--- src/rtl/arp_sequencer_if.sv ---
// Sample-stream and quarter-sine BRAM port bundle for arp_sequencer.
// The master side drives the BRAM address/enable and the PWM sample stream.
interface arp_sequencer_if;
  logic        bram_en;
  logic [7:0]  bram_addr;
  logic [10:0] bram_dout;
  logic [10:0] sample;
  logic        sample_valid;

  modport master (
    output bram_en,
    output bram_addr,
    input  bram_dout,
    output sample,
    output sample_valid
  );

  modport slave (
    input  bram_en,
    input  bram_addr,
    output bram_dout,
    input  sample,
    input  sample_valid
  );
endinterface

--- src/rtl/arp_sequencer.sv ---
// Quarter-sine DDS tone generator with a four-note arpeggiator.
// Define ARP_PATTERN_UPDOWN_EN for ping-pong note order; default order wraps 0..3.
module arp_sequencer #(
  parameter int unsigned DIV_BASE  = 746,
  parameter int unsigned NOTE_HOLD = 25000000
) (
  input  logic           CLK100MHZ,
  input  logic           CPU_RESETN,
  input  logic [7:0]     SW,
  input  logic           arp_toggle,
  arp_sequencer_if.master bus,
  output logic [1:0]     note,
  output logic           arp_on
);

  localparam int unsigned TW = $clog2(DIV_BASE + 256);
  localparam logic [26:0] HOLD_LAST = 27'(NOTE_HOLD - 1);

  typedef enum logic [2:0] {OFF, N0, N1, N2, N3} state_t;

  logic [TW-1:0] tick_cnt;
  logic [TW-1:0] period_last;
  logic [7:0]    sw_q;
  logic          tick;

  logic [9:0]    phase;
  logic [9:0]    phase_next;
  logic [3:0]    step;
  logic          q_hi;
  logic          addr_vld;
  logic [10:0]   half;
  logic [10:0]   sample_next;

  state_t        state;
  state_t        state_next;
  logic [26:0]   dwell;
  logic [26:0]   dwell_next;
  logic          dwell_last;
`ifdef ARP_PATTERN_UPDOWN_EN
  logic          dir_down;
  logic          dir_down_next;
`endif

  logic          unused_dout_lsb;
  assign unused_dout_lsb = bus.bram_dout[0];

  assign bus.bram_en = CPU_RESETN;

  // Terminal value follows the SW copy latched at the previous wrap.
  assign period_last = TW'(DIV_BASE) + TW'(sw_q) - TW'(1);
  assign tick        = (tick_cnt == period_last);

  always_comb begin
    step = 4'd4;
    case (note)
      2'd1:    step = 4'd5;
      2'd2:    step = 4'd6;
      2'd3:    step = 4'd8;
      default: step = 4'd4;
    endcase
  end

  assign phase_next  = phase + {6'd0, step};
  assign half        = {1'b0, bus.bram_dout[10:1]};
  assign sample_next = q_hi ? (11'd1024 - half) : (11'd1024 + half);

  // Pipeline: tick -> address (+1) -> sample strobe (+2).
  always_ff @(posedge CLK100MHZ or negedge CPU_RESETN) begin
    if (!CPU_RESETN) begin
      tick_cnt         <= '0;
      sw_q             <= '0;
      phase            <= '0;
      q_hi             <= 1'b0;
      addr_vld         <= 1'b0;
      bus.bram_addr    <= '0;
      bus.sample       <= 11'd1024;
      bus.sample_valid <= 1'b0;
    end else begin
      addr_vld         <= tick;
      bus.sample_valid <= addr_vld;
      if (tick) begin
        tick_cnt      <= '0;
        sw_q          <= SW;
        phase         <= phase_next;
        q_hi          <= phase_next[9];
        bus.bram_addr <= phase_next[8] ? ~phase_next[7:0] : phase_next[7:0];
      end else begin
        tick_cnt <= tick_cnt + TW'(1);
      end
      if (addr_vld) begin
        bus.sample <= sample_next;
      end
    end
  end

  always_ff @(posedge CLK100MHZ or negedge CPU_RESETN) begin
    if (!CPU_RESETN) begin
      state    <= OFF;
      dwell    <= '0;
`ifdef ARP_PATTERN_UPDOWN_EN
      dir_down <= 1'b0;
`endif
    end else begin
      state    <= state_next;
      dwell    <= dwell_next;
`ifdef ARP_PATTERN_UPDOWN_EN
      dir_down <= dir_down_next;
`endif
    end
  end

  assign dwell_last = (dwell == HOLD_LAST);

  always_comb begin
    state_next = state;
    dwell_next = dwell;
`ifdef ARP_PATTERN_UPDOWN_EN
    dir_down_next = dir_down;
`endif
    note   = 2'd0;
    arp_on = 1'b0;

    case (state)
      OFF: begin
`ifdef ARP_PATTERN_UPDOWN_EN
        dir_down_next = 1'b0;
`endif
        if (arp_toggle) begin
          state_next = N0;
          dwell_next = '0;
        end
      end
      N0, N1, N2, N3: begin
        arp_on = 1'b1;
        // Toggle takes priority over a coincident terminal count.
        if (arp_toggle) begin
          state_next = OFF;
          dwell_next = '0;
        end else if (dwell_last) begin
          dwell_next = '0;
`ifdef ARP_PATTERN_UPDOWN_EN
          case (state)
            N0: begin
              state_next    = N1;
              dir_down_next = 1'b0;
            end
            N1: begin
              state_next = dir_down ? N0 : N2;
              if (dir_down) dir_down_next = 1'b0;
            end
            N2:      state_next = dir_down ? N1 : N3;
            default: begin
              state_next    = N2;
              dir_down_next = 1'b1;
            end
          endcase
`else
          case (state)
            N0:      state_next = N1;
            N1:      state_next = N2;
            N2:      state_next = N3;
            default: state_next = N0;
          endcase
`endif
        end else begin
          dwell_next = dwell + 27'd1;
        end
      end
      default: begin
        state_next = OFF;
        dwell_next = '0;
      end
    endcase

    case (state)
      N1:      note = 2'd1;
      N2:      note = 2'd2;
      N3:      note = 2'd3;
      default: note = 2'd0;
    endcase
  end

endmodule

--- src/flat_wrapper.sv ---
// flat-port wrapper written by rule: the top's interface ports become plain ports
module arp_sequencer_flat 
#(
  parameter int unsigned DIV_BASE  = 746,
  parameter int unsigned NOTE_HOLD = 25000000
)
  (CLK100MHZ, CPU_RESETN, SW, arp_toggle, note, arp_on, bus_bram_en, bus_bram_addr, bus_bram_dout, bus_sample, bus_sample_valid);
  arp_sequencer_if bus_i ();
  input  logic CLK100MHZ;
  input  logic CPU_RESETN;
  input  logic [7:0] SW;
  input  logic arp_toggle;
  output logic [1:0] note;
  output logic arp_on;
  output wire logic [$bits(bus_i.bram_en)-1:0] bus_bram_en;
  output wire logic [$bits(bus_i.bram_addr)-1:0] bus_bram_addr;
  input wire logic [$bits(bus_i.bram_dout)-1:0] bus_bram_dout;
  output wire logic [$bits(bus_i.sample)-1:0] bus_sample;
  output wire logic [$bits(bus_i.sample_valid)-1:0] bus_sample_valid;
  assign bus_bram_en = bus_i.bram_en;
  assign bus_bram_addr = bus_i.bram_addr;
  assign bus_i.bram_dout = bus_bram_dout;
  assign bus_sample = bus_i.sample;
  assign bus_sample_valid = bus_i.sample_valid;
  arp_sequencer #(.DIV_BASE(DIV_BASE), .NOTE_HOLD(NOTE_HOLD)) u_core (.CLK100MHZ(CLK100MHZ), .CPU_RESETN(CPU_RESETN), .SW(SW), .arp_toggle(arp_toggle), .bus(bus_i), .note(note), .arp_on(arp_on));
endmodule
--- config.mk ---
export PLATFORM = asap7
export DESIGN_NAME = arp_sequencer_flat
export DESIGN_NICKNAME = d
export VERILOG_FILES = /design/src/rtl/arp_sequencer_if.sv /design/src/rtl/arp_sequencer.sv /design/src/flat_wrapper.sv
export SDC_FILE = /design/constraint.sdc
export NUM_CORES = 1
export LEC_CHECK = 0
export ABC_AREA = 1
export BUFFER_PORTS_ARGS = -buffer_cell BUFx2_ASAP7_75t_R
export CORE_UTILIZATION = 39
export CORNER = BC
export CTS_CLUSTER_DIAMETER = 50
export DETAILED_ROUTE_END_ITERATION = 7
export GPL_ROUTABILITY_DRIVEN = 0
export PLACE_DENSITY = 0.62
export SYNTH_ARGS = -nofsm -noshare
export SYNTH_HDL_FRONTEND = slang
export SYNTH_SLANG_ARGS = --single-unit
--- constraint.sdc ---
# times in ps, capacitances in fF
create_clock -name CLK100MHZ -period 460 [get_ports CLK100MHZ]
set_input_delay 115 -clock CLK100MHZ [delete_from_list [all_inputs] [get_ports CLK100MHZ]]
set_output_delay 115 -clock CLK100MHZ [all_outputs]
set_load 0.5 [all_outputs]
* Word-level counts from Yosys, hierarchy flattened *
Cells that the tools add are included.

word-level totals
  flip-flop bits (word level) = 80
  input bits = 22
  output and inout port bits = 24

cells by class
  $add $sub $neg = 7
  equal/unequal tests = 11
  muxes and demuxes = 15
  bitwise operators = 1
  reduce and logical (&&, ||, !) cells = 3

operator list
  operator                                               number
  two-way mux 27 bit                                     3
  case mux 27 bit (2 select lines)                       1
  adder 27 x 1 -> 27 bit, second input constant          1
  equality test 27 x 25 -> 1 bit, second input constant  1
  case mux 4 bit (3 select lines)                        1
  adder 11 x 10 -> 11 bit, first input constant          1
  two-way mux 11 bit                                     1
  subtractor 11 x 10 -> 11 bit, first input constant     1
  adder 10 x 1 -> 10 bit, second input constant          1
  adder 10 x 4 -> 10 bit                                 1
  adder 10 x 8 -> 10 bit, first input constant           1
  equality test 10 bit                                   1
  two-way mux 10 bit                                     1
  subtractor 10 x 1 -> 10 bit, second input constant     1
  two-way mux 3 bit                                      3
  case mux 3 bit (3 select lines)                        1
  two-way mux 8 bit                                      1
  NOT 8 bit                                              1
  equality test 3 x 2 -> 1 bit, second input constant    2
  case mux 2 bit (3 select lines)                        1
  case mux 3 bit (2 select lines)                        1
  equality test 2 bit, second input constant             2
  OR reduction 4 bit                                     1
  equality test 3 x 1 -> 1 bit, second input constant    1
  other kinds (7)                                        7

* Logic depth before layout (Yosys ltp) *
Gate-level depths: netlist of the first run.

  word-level depth = 7
  depth in mapped cells = 12
  gate-level depth less buffers = 11

* Least setup slack after synthesis of the first run *
OpenSTA, ideal clock, no wires.

  path type = flip-flop to flip-flop
  start point = register u_core.state[2]
  end point = register, netlist name u_core.bus.bram_addr[1]
  arrival = 275.2 ps
  required time = 444.8 ps
  slack = 169.7 ps
  stages on the path, launching flop included = 11
  buffers on the path = 0
  cells stage by stage = DFFASRHQNx1 > NAND2x1 > NOR2x1 > NAND2x1 > FAx1 > NAND3x1 > AOI21x1 > NAND3x1 > XOR2x2 > XOR2x2 > OAI21x1

between the ends
  longest elaborated chain between the ends = 7
  elaborated cells on any way between the ends = 11

ends and longest elaborated chain
  what                                                                        RTL line              text
  start: declaration                                                          arp_sequencer.sv:34   state_t state;
  start signal: assignment                                                    arp_sequencer.sv:104  state <= state_next;
  equality test 3 bit / equality test 3 x 2 -> 1 bit (equally long branches)  arp_sequencer.sv:175  case (state)
  case mux 2 bit (3 select lines) (*)                                         arp_sequencer.sv:175
  equality test 2 bit / equality test 2 x 1 -> 1 bit (equally long branches)  arp_sequencer.sv:55   case (note)
  case mux 4 bit (3 select lines) (*)                                         arp_sequencer.sv:55
  adder 10 x 4 -> 10 bit (*)                                                  arp_sequencer.sv:63   assign phase_next = phase + {6'd0, step};
  NOT 8 bit                                                                   arp_sequencer.sv:86   bus.bram_addr <= phase_next[8] ? ~phase_next[7:0] : phase_next[7:0];
  two-way mux 8 bit (*)                                                       arp_sequencer.sv:86

Mark *: on every way between the ends. The rest lies on a longest branch, timed or not.
A chain may end at the register's enable or synchronous reset.

* Worst setup path in the final report of the first run *
  start point = register u_core.state[0]
  end point = output arp_on

between the ends
  longest elaborated chain between the ends = 3
  elaborated cells on any way between the ends = 6

ends and longest elaborated chain
  what                                                        RTL line              text
  equality test 3 x 1 -> 1 bit, or another cell as far along  arp_sequencer.sv:123  case (state)
  OR reduction 4 bit (*)                                      arp_sequencer.sv:123
  two-way mux 1 bit (*)                                       arp_sequencer.sv:123
  end: declaration                                            flat_wrapper.sv:14    output logic arp_on;

Marked as above.

==> metrics.md, run 1 <==
| Metric | Value |
|---|---|
| Result of the run | `finished, final reports clean` |
| Die area | `267 sq um` |
| Number of buffers added on ports | `44` |
| TritonCTS clock tree | `done` |
| Unique masters post-synth | `35` |
| Most used cells in the layout excluding fill and tap cells | `INVx1_ASAP7_75t_R (104), NAND2x1_ASAP7_75t_R (83), DFFASRHQNx1_ASAP7_75t_R (79), TIEHIx1_ASAP7_75t_R (79), NOR2x1_ASAP7_75t_R (52)` |
| Cells after Synth | `599` |
| GRT Util Overall | `6.36%` |
| Synth Area per Inst | `0.134 sq um` |
| Area of the mapped netlist | `80.2 sq um` |
| Total CTS buffers | `9` |
| Average wire per cell in the routed design | `1.60 um` |
| Number of top-level pins | `46` |
| Areal power density over the cells | `5570 mW/mm^2` |
| Placed insts | `812` |
| Design Power | `0.502 mW` |
| DP HPWL | `1.01 mm` |
| Setup TNS after final layout | `0 ps` |
| CTS H-tree depth | `3` |
| Critical path type | `reg -> out` |
| First-iteration detailed-routing DRC count | `83` |
| Tightest Hold Check Type | `reg -> reg` |
| Endpoint class of the critical path | `primary output` |
| Buffer depth of the longest clock path | `2` |
| Final Slew Violations | `0` |
| CP required | `345 ps` |
| Maximum clock rate | `3080 MHz` |
| Post-route worst setup slack | `135 ps` |
| Worst skew pair latency | `48 ps` |
| Share of layout cells above drive strength 1 | `22.5%` |
| Global-route wire length before repair | `2.22 mm` |
| Worst path arrival time | `210 ps` |
| Internal cell power | `0.302 mW` |
| Reg power frac | `36.4%` |
| Startpoint type of the worst setup path | `flip-flop` |
| Largest net degree at the start of global routing | `80` |
| Number of hold-repair buffers added at the cts stage | `0` |
| Crit path time final | `325 ps` |
| Primary FF master, synth | `DFFASRHQNx1_ASAP7_75t_R` |
| Pre-Repair DR Iteration Count | `4` |
| DRC | `0` |
| Number of max-capacitance violations reported | `0` |
| Static Leakage | `48.1 nW` |
| Max rail drop VDD | `2.06 mV` |
| Yosys warns | `1` |
| Final setup violation count | `0` |
| Clock slew at reported path FFs | `20 ps` |
| Number of sinks handled by clock tree synthesis | `79` |
| Finished Layout Cells | `828` |
| Die Width | `16.3 um` |
| Proportion of power drawn by combinational gates | `28.7%` |
| Aggregate global routing overflow | `0` |
| Most common cell after layout, fill and taps aside | `INVx1_ASAP7_75t_R` |
| Biggest fanout along the worst timing path | `5` |
| Net count, final | `742` |
| Routed WL | `1.33 mm` |
| Period utilization | `70.5%` |
| Switching pwr | `0.200 mW` |
| Sw frac | `39.8%` |
| Vert. Die Dim | `16.3 um` |
| Post-layout utilization of the core | `44.9%` |
| Sequential cell area fraction in the yosys report | `37.3%` |
| Detailed-route via count | `5022` |
| Core area | `201 sq um` |
| # Post-CTS Setup Buffers | `0` |
| Async set-or-reset flop fraction in the synthesized netlist | `100%` |
| Clock Power Share | `34.8%` |
| Row count | `52` |
| Rel. slew slack | `48.0%` |
| # resized after CTS | `0` |
| Number of global-route vias before repair | `4833` |
| Cell Area, Placed | `88.5 sq um` |
| Setup Skew | `3.25 ps` |
| Total of flip-flops plus latches after synthesis | `79` |
| Worst setup slack before clock tree synthesis | `140 ps` |
| Clock tree root driver cell | `BUFx4_ASAP7_75t_R` |
| Initial Utilization | `39.9%` |
| Avg Vias per Cell | `6.07` |
| Inserted Diodes | `0` |
| Final antenna-violating net count | `0` |
| Worst Hold Margin | `38.9 ps` |
| Setup repair after global routing missed its margin | `no` |
| Post-route cell area | `90.3 sq um` |
| Final-report hold violation count | `0` |
| Worst Tran Pin Value | `166 ps` |
| Synth-to-layout area growth | `12.5%` |
-- synth_stat cells, drive strengths merged, types with 12 or more instances --
library cell  instances  area [sq um]
AO21                 31          2.71
DFFASRHQN            79          29.9
NOR2                 58          5.42
AND2                 15          1.37
AOI21                27          3.15
NAND2               108          10.9
BUF                  15          1.56
INV                 109          4.84
XOR2                 35          5.63
NAND3                12          2.06
OAI21                32          3.73
AND3                 30          2.62
-- final cells by class --
type	count	area (sq um)
Fill cell	1061	111
Multi-Input combinational cell	395	43.8
Sequential cell	79	29.9
Inverter	109	4.84
Tie cell	79	3.46
Timing Repair Buffer	46	3.44
Tap cell	104	3.03
Clock buffer	12	1.40
Clock inverter	4	0.335
-- critical path: stages, from the launching register on --
cell	delay, ps
DFFASRHQNx1_ASAP7_75t_R	59
NAND2x1_ASAP7_75t_R	25
NOR2x1_ASAP7_75t_R	22
AO21x1_ASAP7_75t_R	24
NOR2x1_ASAP7_75t_R	12
INVx1_ASAP7_75t_R	7
BUFx2_ASAP7_75t_R	13
-- flip-flops by register name, summed over array words and instances (netlist names) --
register and cells:
u_core.dwell 27, u_core.phase 9, u_core.tick_cnt 10, u_core.sw_q 8, u_core.bus.sample 11, u_core.addr_vld 1
u_core.state 3, u_core.q_hi 1, u_core.bus.bram_addr 8, u_core.bus.sample_valid 1
-- path summary, 6_finish.rpt --
check                                     start                    end  slack, ps  depth (start not counted)
setup / recovery                u_core.state[0]                 arp_on        135                          6
hold / removal             u_core.bus.sample[5]   u_core.bus.sample[5]         39                          1
setup reg to reg                 u_core.sw_q[0]        u_core.phase[0]        145                         10
hold reg to reg            u_core.bus.sample[5]   u_core.bus.sample[5]         39                          1
max in group asynchronous            CPU_RESETN  u_core.bus.sample[10]        290                          2
min in group asynchronous            CPU_RESETN       u_core.dwell[18]         87                          2
-- routing by layer --
metal	share of wire, %	wire [um]	track usage, %	vias to the layer above
M7	0	0	0	-
M6	0	0	0	0
M5	2.9	38	2.03	0
M4	5.1	68	1.51	33
M3	49	650	12.7	148
M2	43	570	14.8	2809
M1	-	-	-	2032
-- power by group through the flow --
stage               registers (mW)  logic (mW)  clock network [mW]
floorplan                    0.187       0.119                   0
global placement             0.188       0.145                   0
detailed placement           0.188       0.145                   0
CTS                          0.183       0.146               0.178
global route                 0.183       0.153               0.186
finish                       0.183       0.144               0.175
-- cell families (layout without fill, tap and decap cells) --
family                     count (synthesis)  in the layout  share of synthesized area, %
AOI/OAI and AO/OA                        107            107                          14.7
adders and majority gates                  1              1                         0.255
and+or+nand+nor                          247            247                          31.7
buffers and inverters                    124            171                          7.98
xor gates and xnor gates                  40             40                          8.02
DFF                                       79             79                          37.3
other                                      1             79                        0.0545
No activity file was read; power rests on OpenSTA's default activity.
==> run 2, diff against run 1 <==
==> constraint.sdc (replaced) <==
# times in ps, capacitances in fF
create_clock -name CLK100MHZ -period 320 [get_ports CLK100MHZ]
set_input_delay 80 -clock CLK100MHZ [delete_from_list [all_inputs] [get_ports CLK100MHZ]]
set_output_delay 80 -clock CLK100MHZ [all_outputs]
set_load 0.5 [all_outputs]
==> run 2 against run 1 <==
Clock power increased by 45%. Sequential power increased by 43%. Non-clock buffer count increased by 10. Power increased by 45%. Hold slack improved by 0.71 ps. Critical endpoint is now u_core.bus.bram_addr[4]. Largest cell class unchanged.
==> metrics.md, run 2 (synthesis results as in run 1) <==
| Metric | Value |
|---|---|
| Clock tree root driver cell | `BUFx4_ASAP7_75t_R` |
| CP required | `354 ps (+9 ps)` |
| Setup Skew | `2.98 ps (-0.270 ps)` |
| Setup TNS after final layout | `0 ps (unchanged)` |
| Crit path time final | `294 ps` |
| Avg Vias per Cell | `6.12 (+0.91%)` |
| Most used cells in the layout excluding fill and tap cells | `INVx1_ASAP7_75t_R (104), NAND2x1_ASAP7_75t_R (83), DFFASRHQNx1_ASAP7_75t_R (79), TIEHIx1_ASAP7_75t_R (79), NOR2x1_ASAP7_75t_R (52)` |
| Worst Tran Pin Value | `107 ps (-59.3 ps)` |
| DP HPWL | `1.04 mm (+3.2%)` |
| Largest net degree at the start of global routing | `48 (-40%)` |
| # resized after CTS | `0 (unchanged)` |
| Clock slew at reported path FFs | `19 ps (about the same)` |
| Final Slew Violations | `0 (unchanged)` |
| Worst skew pair latency | `48 ps (about the same)` |
| Footprint of the multi-input gates | `43.8 sq um (unchanged)` |
| Areal power density over the cells | `7990 mW/mm^2 (+44%)` |
| Layout filler cell count | `1049 (-1.1%)` |
| Register with the highest flop count | `u_core.dwell` |
| Number of buffers added on ports | `44 (unchanged)` |
| TritonCTS clock tree | `done` |
| Setup repair after global routing missed its margin | `no` |
| M4 wire length | `89 um (+31%)` |
| Launch point of the worst hold path | `u_core.bus.sample[3]` |
| Share of layout cells above drive strength 1 | `23.5% (+0.95 points)` |
| Worst-case register-to-register setup slack | `26 ps (-119 ps)` |
| Vert. Die Dim | `16.3 um (unchanged)` |
| Routing usage on M2 | `15.2% (+0.35 points)` |
| Biggest fanout along the worst timing path | `7 (+2)` |
| Wire length on M3 | `637 um (-2.0%)` |
| Average wire per cell in the routed design | `1.58 um (-1.4%)` |
| Pre-Repair DR Iteration Count | `3 (-1)` |
| Tightest Hold Check Type | `reg -> reg` |
| Largest regs | `u_core.dwell x27, u_core.bus.sample x11, u_core.tick_cnt x10` |
| Critical path type | `reg -> reg` |
| Row count | `52 (unchanged)` |
| Finished Layout Cells | `837 (+1.1%)` |
| Final setup violation count | `0 (unchanged)` |
| Endpoint of the most critical register-to-register path | `u_core.bus.bram_addr[4]` |
| Worst setup slack before clock tree synthesis | `27.9 ps (-112 ps)` |
| Post-layout utilization of the core | `45.4% (+0.44 points)` |
| Synth-to-layout area growth | `13.6%` |
| Most common cell after layout, fill and taps aside | `INVx1_ASAP7_75t_R` |
| Rel. slew slack | `66.6% (+19 points)` |
| Die area | `267 sq um (unchanged)` |
| Aggregate global routing overflow | `0 (unchanged)` |
| Footprint of the flip-flops and latches | `29.9 sq um (unchanged)` |
| FF-to-FF Start | `u_core.state[0]` |
| Global-route wire length before repair | `2.26 mm (+1.6%)` |
| Endpoint of the worst hold-timing path | `u_core.bus.sample[3]` |
| Number of sinks handled by clock tree synthesis | `79 (unchanged)` |
| Routed WL | `1.32 mm (-0.30%)` |
| Length of routed wiring on M2 | `560 um (-1.8%)` |
| GRT Util Overall | `6.41% (+0.052 points)` |
| Endpoint class of the critical path | `flip-flop` |
| Post-route cell area | `91.1 sq um (+0.97%)` |
| Die Width | `16.3 um (unchanged)` |
| # Post-CTS Setup Buffers | `0 (unchanged)` |
| Number of global-route vias before repair | `4913 (+1.7%)` |
| Number of hold-repair buffers added at the cts stage | `0 (unchanged)` |
| Number of cells on the worst reg-to-reg path | `11 (+1)` |
| Number of top-level pins | `46 (unchanged)` |
| Total CTS buffers | `9 (unchanged)` |
| First-iteration detailed-routing DRC count | `108 (+30%)` |
| Design Power | `0.728 mW (+45%)` |
| Number of flip-flops in the largest register | `27 (unchanged)` |
| Inserted Diodes | `0 (unchanged)` |
| Global Route M4 Usage | `1.60% (+0.089 points)` |
| Final-report hold violation count | `0 (unchanged)` |
| Number of max-capacitance violations reported | `0 (unchanged)` |
| Startpoint type of the worst setup path | `flip-flop` |
| Post-route worst setup slack | `25.9 ps (-110 ps)` |
| Gr busiest metal | `M2` |
| Maximum clock rate | `3400 MHz` |
| Max rail drop VDD | `3.08 mV (+50%)` |
| Cell Area, Placed | `89.4 sq um (+0.99%)` |
| Worst path arrival time | `328 ps (+119 ps)` |
| Detailed-route via count | `5123 (+2.0%)` |
| Buffer depth of the longest clock path | `2 (unchanged)` |
| Static Leakage | `49.4 nW (+2.7%)` |
| CTS H-tree depth | `3 (unchanged)` |
| Placed insts | `822 (+1.2%)` |
| Net count, final | `752 (+1.3%)` |
| Worst Hold Margin | `39.6 ps (+0.705 ps)` |
| Final antenna-violating net count | `0 (unchanged)` |
| Result of the run | `finished, final reports clean` |
| M3 Resource Use GR | `12.5% (-0.13 points)` |
| Period utilization | `91.9%` |
| WHS Path Cells | `1 (unchanged)` |
| DRC | `0 (unchanged)` |
| Core area | `201 sq um (unchanged)` |
| Initial Utilization | `39.9% (unchanged)` |
run 2: per-layer routing:
layer	vias up	part of all wire (%)
M1	2050	-
M2	2851	42
M3	190	48
M4	32	6.7
M5	0	2.8
M6	0	0
M7	-	0
run 2: critical path, cell delays in order (launching register included):
cell	delay, ps
DFFASRHQNx1_ASAP7_75t_R	59
NAND2x1_ASAP7_75t_R	16
NOR2x1_ASAP7_75t_R	17
NAND2x1_ASAP7_75t_R	18
FAx1_ASAP7_75t_R	23
BUFx3_ASAP7_75t_R	21
OAI21x1_ASAP7_75t_R	13
AOI21x1_ASAP7_75t_R	14
NAND3x1_ASAP7_75t_R	23
XOR2x2_ASAP7_75t_R	40
XOR2x2_ASAP7_75t_R	25
OAI21x1_ASAP7_75t_R	8
run 2: power breakdown:
group,internal [mW],leakage [nW],total [mW],switching (mW)
Combinational,0.0759,39.6,0.213,0.137
Sequential,0.248,8.42,0.262,0.0138
Clock,0.124,1.38,0.253,0.130
run 2: area by class of cell:
cell class / count / share of cell area [%]
Tap cell: 104 / 3.33
Timing Repair Buffer: 56 / 4.74
Clock inverter: 2 / 0.176
Sequential cell: 79 / 32.9
Inverter: 109 / 5.31
Tie cell: 79 / 3.79
Multi-Input combinational cell: 395 / 48.1
Clock buffer: 13 / 1.73
run 2: worst max-delay path by stage:
stage               slack, ps  depth (start not counted)                      end       startpoint
finish                     26                         11  u_core.bus.bram_addr[4]  u_core.state[0]
global route               13                         11  u_core.bus.bram_addr[1]  u_core.state[0]
CTS                        25                         11  u_core.bus.bram_addr[1]  u_core.state[0]
detailed placement         28                         11  u_core.bus.bram_addr[1]  u_core.state[0]
global placement           29                         11  u_core.bus.bram_addr[1]  u_core.state[0]
floorplan                  30                         10  u_core.bus.bram_addr[1]  u_core.state[2]
==> run 3, diff against run 2 <==
--- a/config.mk
+++ b/config.mk
@@ -7,6 +7,7 @@
 export LEC_CHECK = 0
 export ABC_AREA = 1
 export BUFFER_PORTS_ARGS = -buffer_cell BUFx2_ASAP7_75t_R
+export CORE_ASPECT_RATIO = 1.4
 export CORE_UTILIZATION = 39
 export CORNER = BC
 export CTS_CLUSTER_DIAMETER = 50
==> run 3 against run 2 <==
Power fell by 2.8%. Fmax decreased by 1.4%. Sequential power hardly changed. Cell count rose by 2.4%. Critical endpoint is now u_core.bus.bram_addr[1]. Largest cell class unchanged.
==> metrics.md, run 3 (synthesis results as in run 1) <==
| Metric | Value |
|---|---|
| WHS Path Cells | `1 (unchanged)` |
| Total CTS buffers | `9 (unchanged)` |
| Endpoint of the most critical register-to-register path | `u_core.bus.bram_addr[1]` |
| TritonCTS clock tree | `done` |
| Footprint of the multi-input gates | `43.8 sq um (unchanged)` |
| Detailed-route via count | `5007 (-2.3%)` |
| CTS H-tree depth | `3 (unchanged)` |
| Number of cells on the worst reg-to-reg path | `11 (unchanged)` |
| Proportion of power drawn by combinational gates | `31.0% (+1.7 points)` |
| Period utilization | `93.2% (+1.3 points)` |
| Most used cells in the layout excluding fill and tap cells | `INVx1_ASAP7_75t_R (104), NAND2x1_ASAP7_75t_R (83), DFFASRHQNx1_ASAP7_75t_R (79), TIEHIx1_ASAP7_75t_R (79), NOR2x1_ASAP7_75t_R (52)` |
| FF-to-FF Start | `u_core.state[0]` |
| Worst Tran Pin Value | `126 ps (+18.8 ps)` |
| Aggregate global routing overflow | `0 (unchanged)` |
| Max rail drop VDD | `3.66 mV (+19%)` |
| Sw frac | `42.0% (+3.4 points)` |
| Clock tree root driver cell | `BUFx4_ASAP7_75t_R` |
| Cell Area, Placed | `89.9 sq um (+0.55%)` |
| Biggest fanout along the worst timing path | `7 (unchanged)` |
| Core area | `202 sq um (+0.33%)` |
| Final Slew Violations | `0 (unchanged)` |
| Endpoint class of the critical path | `flip-flop` |
| Synth-to-layout area growth | `14.0%` |
| Average wire per cell in the routed design | `1.59 um (+0.40%)` |
| CP required | `355 ps (about the same)` |
| First element of the critical path | `u_core.state[0]` |
| Switching pwr | `0.297 mW (+5.8%)` |
| Vert. Die Dim | `19.0 um (+16%)` |
| Number of flip-flops in the largest register | `27 (unchanged)` |
| Number of sinks handled by clock tree synthesis | `79 (unchanged)` |
| DP HPWL | `1.08 mm (+3.8%)` |
| Routed WL | `1.36 mm (+2.8%)` |
| Most common cell after layout, fill and taps aside | `INVx1_ASAP7_75t_R` |
| Clock Power Share | `32.1% (-2.7 points)` |
| Startpoint type of the worst setup path | `flip-flop` |
| Crit path time final | `298 ps (+4.26 ps)` |
| Tightest Hold Check Type | `reg -> reg` |
| DRC | `0 (unchanged)` |
| Worst skew pair latency | `50 ps (+2 ps)` |
| Share of layout cells above drive strength 1 | `23.5% (unchanged)` |
| Critical path endpoint | `u_core.bus.bram_addr[1]` |
| Post-route cell area | `91.4 sq um (+0.30%)` |
| Post-layout utilization of the core | `45.3% (about the same)` |
| Maximum clock rate | `3350 MHz (-1.4%)` |
| Die area | `268 sq um (+0.29%)` |
| Critical path type | `reg -> reg` |
| Setup TNS after final layout | `0 ps (unchanged)` |
| Number of max-capacitance violations reported | `0 (unchanged)` |
| Footprint of the flip-flops and latches | `29.9 sq um (unchanged)` |
| Largest regs | `u_core.dwell x27, u_core.bus.sample x11, u_core.tick_cnt x10` |
| Initial Utilization | `39.8% (-0.13 points)` |
| Global-route wire length before repair | `2.29 mm (+1.5%)` |
| Inserted Diodes | `0 (unchanged)` |
| Setup repair after global routing missed its margin | `no` |
| Static Leakage | `49.0 nW (-0.92%)` |
| Rel. slew slack | `60.7% (-5.9 points)` |
| Internal cell power | `0.410 mW (-8.2%)` |
| GRT Util Overall | `6.62% (+0.21 points)` |
| Pre-Repair DR Iteration Count | `3 (unchanged)` |
| Number of buffers added on ports | `44 (unchanged)` |
| Reg power frac | `36.9% (+1.0 points)` |
| Number of hold-repair buffers added at the cts stage | `0 (unchanged)` |
| Largest net degree at the start of global routing | `80 (+67%)` |
| First-iteration detailed-routing DRC count | `113 (+4.6%)` |
| # Post-CTS Setup Buffers | `0 (unchanged)` |
| Final setup violation count | `0 (unchanged)` |
| Worst path arrival time | `333 ps (+5 ps)` |
| Die Width | `14.1 um (-14%)` |
| Clock slew at reported path FFs | `20 ps (about the same)` |
| Number of global-route vias before repair | `4953 (+0.81%)` |
| Layout filler cell count | `1063 (+1.3%)` |
| Setup Skew | `4.39 ps (+1.41 ps)` |
| # resized after CTS | `0 (unchanged)` |
| Worst-case register-to-register setup slack | `22 ps (-4 ps)` |
| Avg Vias per Cell | `5.84 (-4.5%)` |
| Net count, final | `751 (-0.13%)` |
| Number of top-level pins | `46 (unchanged)` |
| Areal power density over the cells | `7740 mW/mm^2 (-3.1%)` |
| Result of the run | `finished, final reports clean` |
| Final-report hold violation count | `0 (unchanged)` |
| Buffer depth of the longest clock path | `2 (unchanged)` |
| Row count | `62 (+19%)` |
| Register with the highest flop count | `u_core.dwell` |
| Final antenna-violating net count | `0 (unchanged)` |
==> run 3: worst max-delay path: stages (launching register included) <==
cell and delay [ps]:
DFFASRHQNx1_ASAP7_75t_R 59, NAND2x1_ASAP7_75t_R 16, NOR2x1_ASAP7_75t_R 17, NAND2x1_ASAP7_75t_R 18, FAx1_ASAP7_75t_R 23, BUFx3_ASAP7_75t_R 22, OAI21x1_ASAP7_75t_R 13, AOI21x1_ASAP7_75t_R 15
NAND3x1_ASAP7_75t_R 24, XOR2x2_ASAP7_75t_R 41, XOR2x2_ASAP7_75t_R 26, OAI21x1_ASAP7_75t_R 9
==> run 3: worst min path at each step <==
stage,slack [ps],to,start
after global placement,39,u_core.bus.sample[5],u_core.bus.sample[5]
after floorplan,38,u_core.bus.sample[3],u_core.bus.sample[3]
final,39,u_core.bus.sample[3],u_core.bus.sample[3]
after global routing,39,u_core.sw_q[2],SW[2]
after CTS,40,u_core.bus.sample[4],u_core.bus.sample[4]
after detailed placement,40,u_core.bus.sample[4],u_core.bus.sample[4]
==> run 3: power groups by stage <==
stage	sequential [mW]	combinational [mW]	clock [mW]
3_3_place_gp	0.268	0.219	0
6_report	0.261	0.219	0.228
5_1_grt	0.262	0.231	0.243
2_1_floorplan	0.269	0.171	0
4_1_cts	0.261	0.222	0.232
3_5_place_dp	0.269	0.221	0
==> run 3: layout make-up <==
type | count | area share [%]
Timing Repair Buffer | 55 | 4.63
Clock buffer | 10 | 1.08
Tie cell | 79 | 3.78
Sequential cell | 79 | 32.8
Inverter | 109 | 5.30
Tap cell | 124 | 3.96
Clock inverter | 6 | 0.574
Multi-Input combinational cell | 395 | 47.9
==> run 3: per-layer routing <==
metal  track usage (%)  wire length, um  vias to the layer above
M4                1.79               75                       32
M6                   0                0                        0
M3                15.3              783                      173
M2                12.8              466                     2753
M7                   0                0                        -
M1                   -                -                     2049
M5                1.88               36                        0
==> run 3: through the flow <==
stage	setup slack (ps)	power [mW]	instances	hold slack (ps)
2_1_floorplan	29.7	0.440	677	37.9
3_3_place_gp	28.1	0.487	841	39.1
3_5_place_dp	25.0	0.490	841	39.5
4_1_cts	21.8	0.715	857	39.8
5_1_grt	9.78	0.736	857	39.0
6_report	21.7	0.708	857	39.5
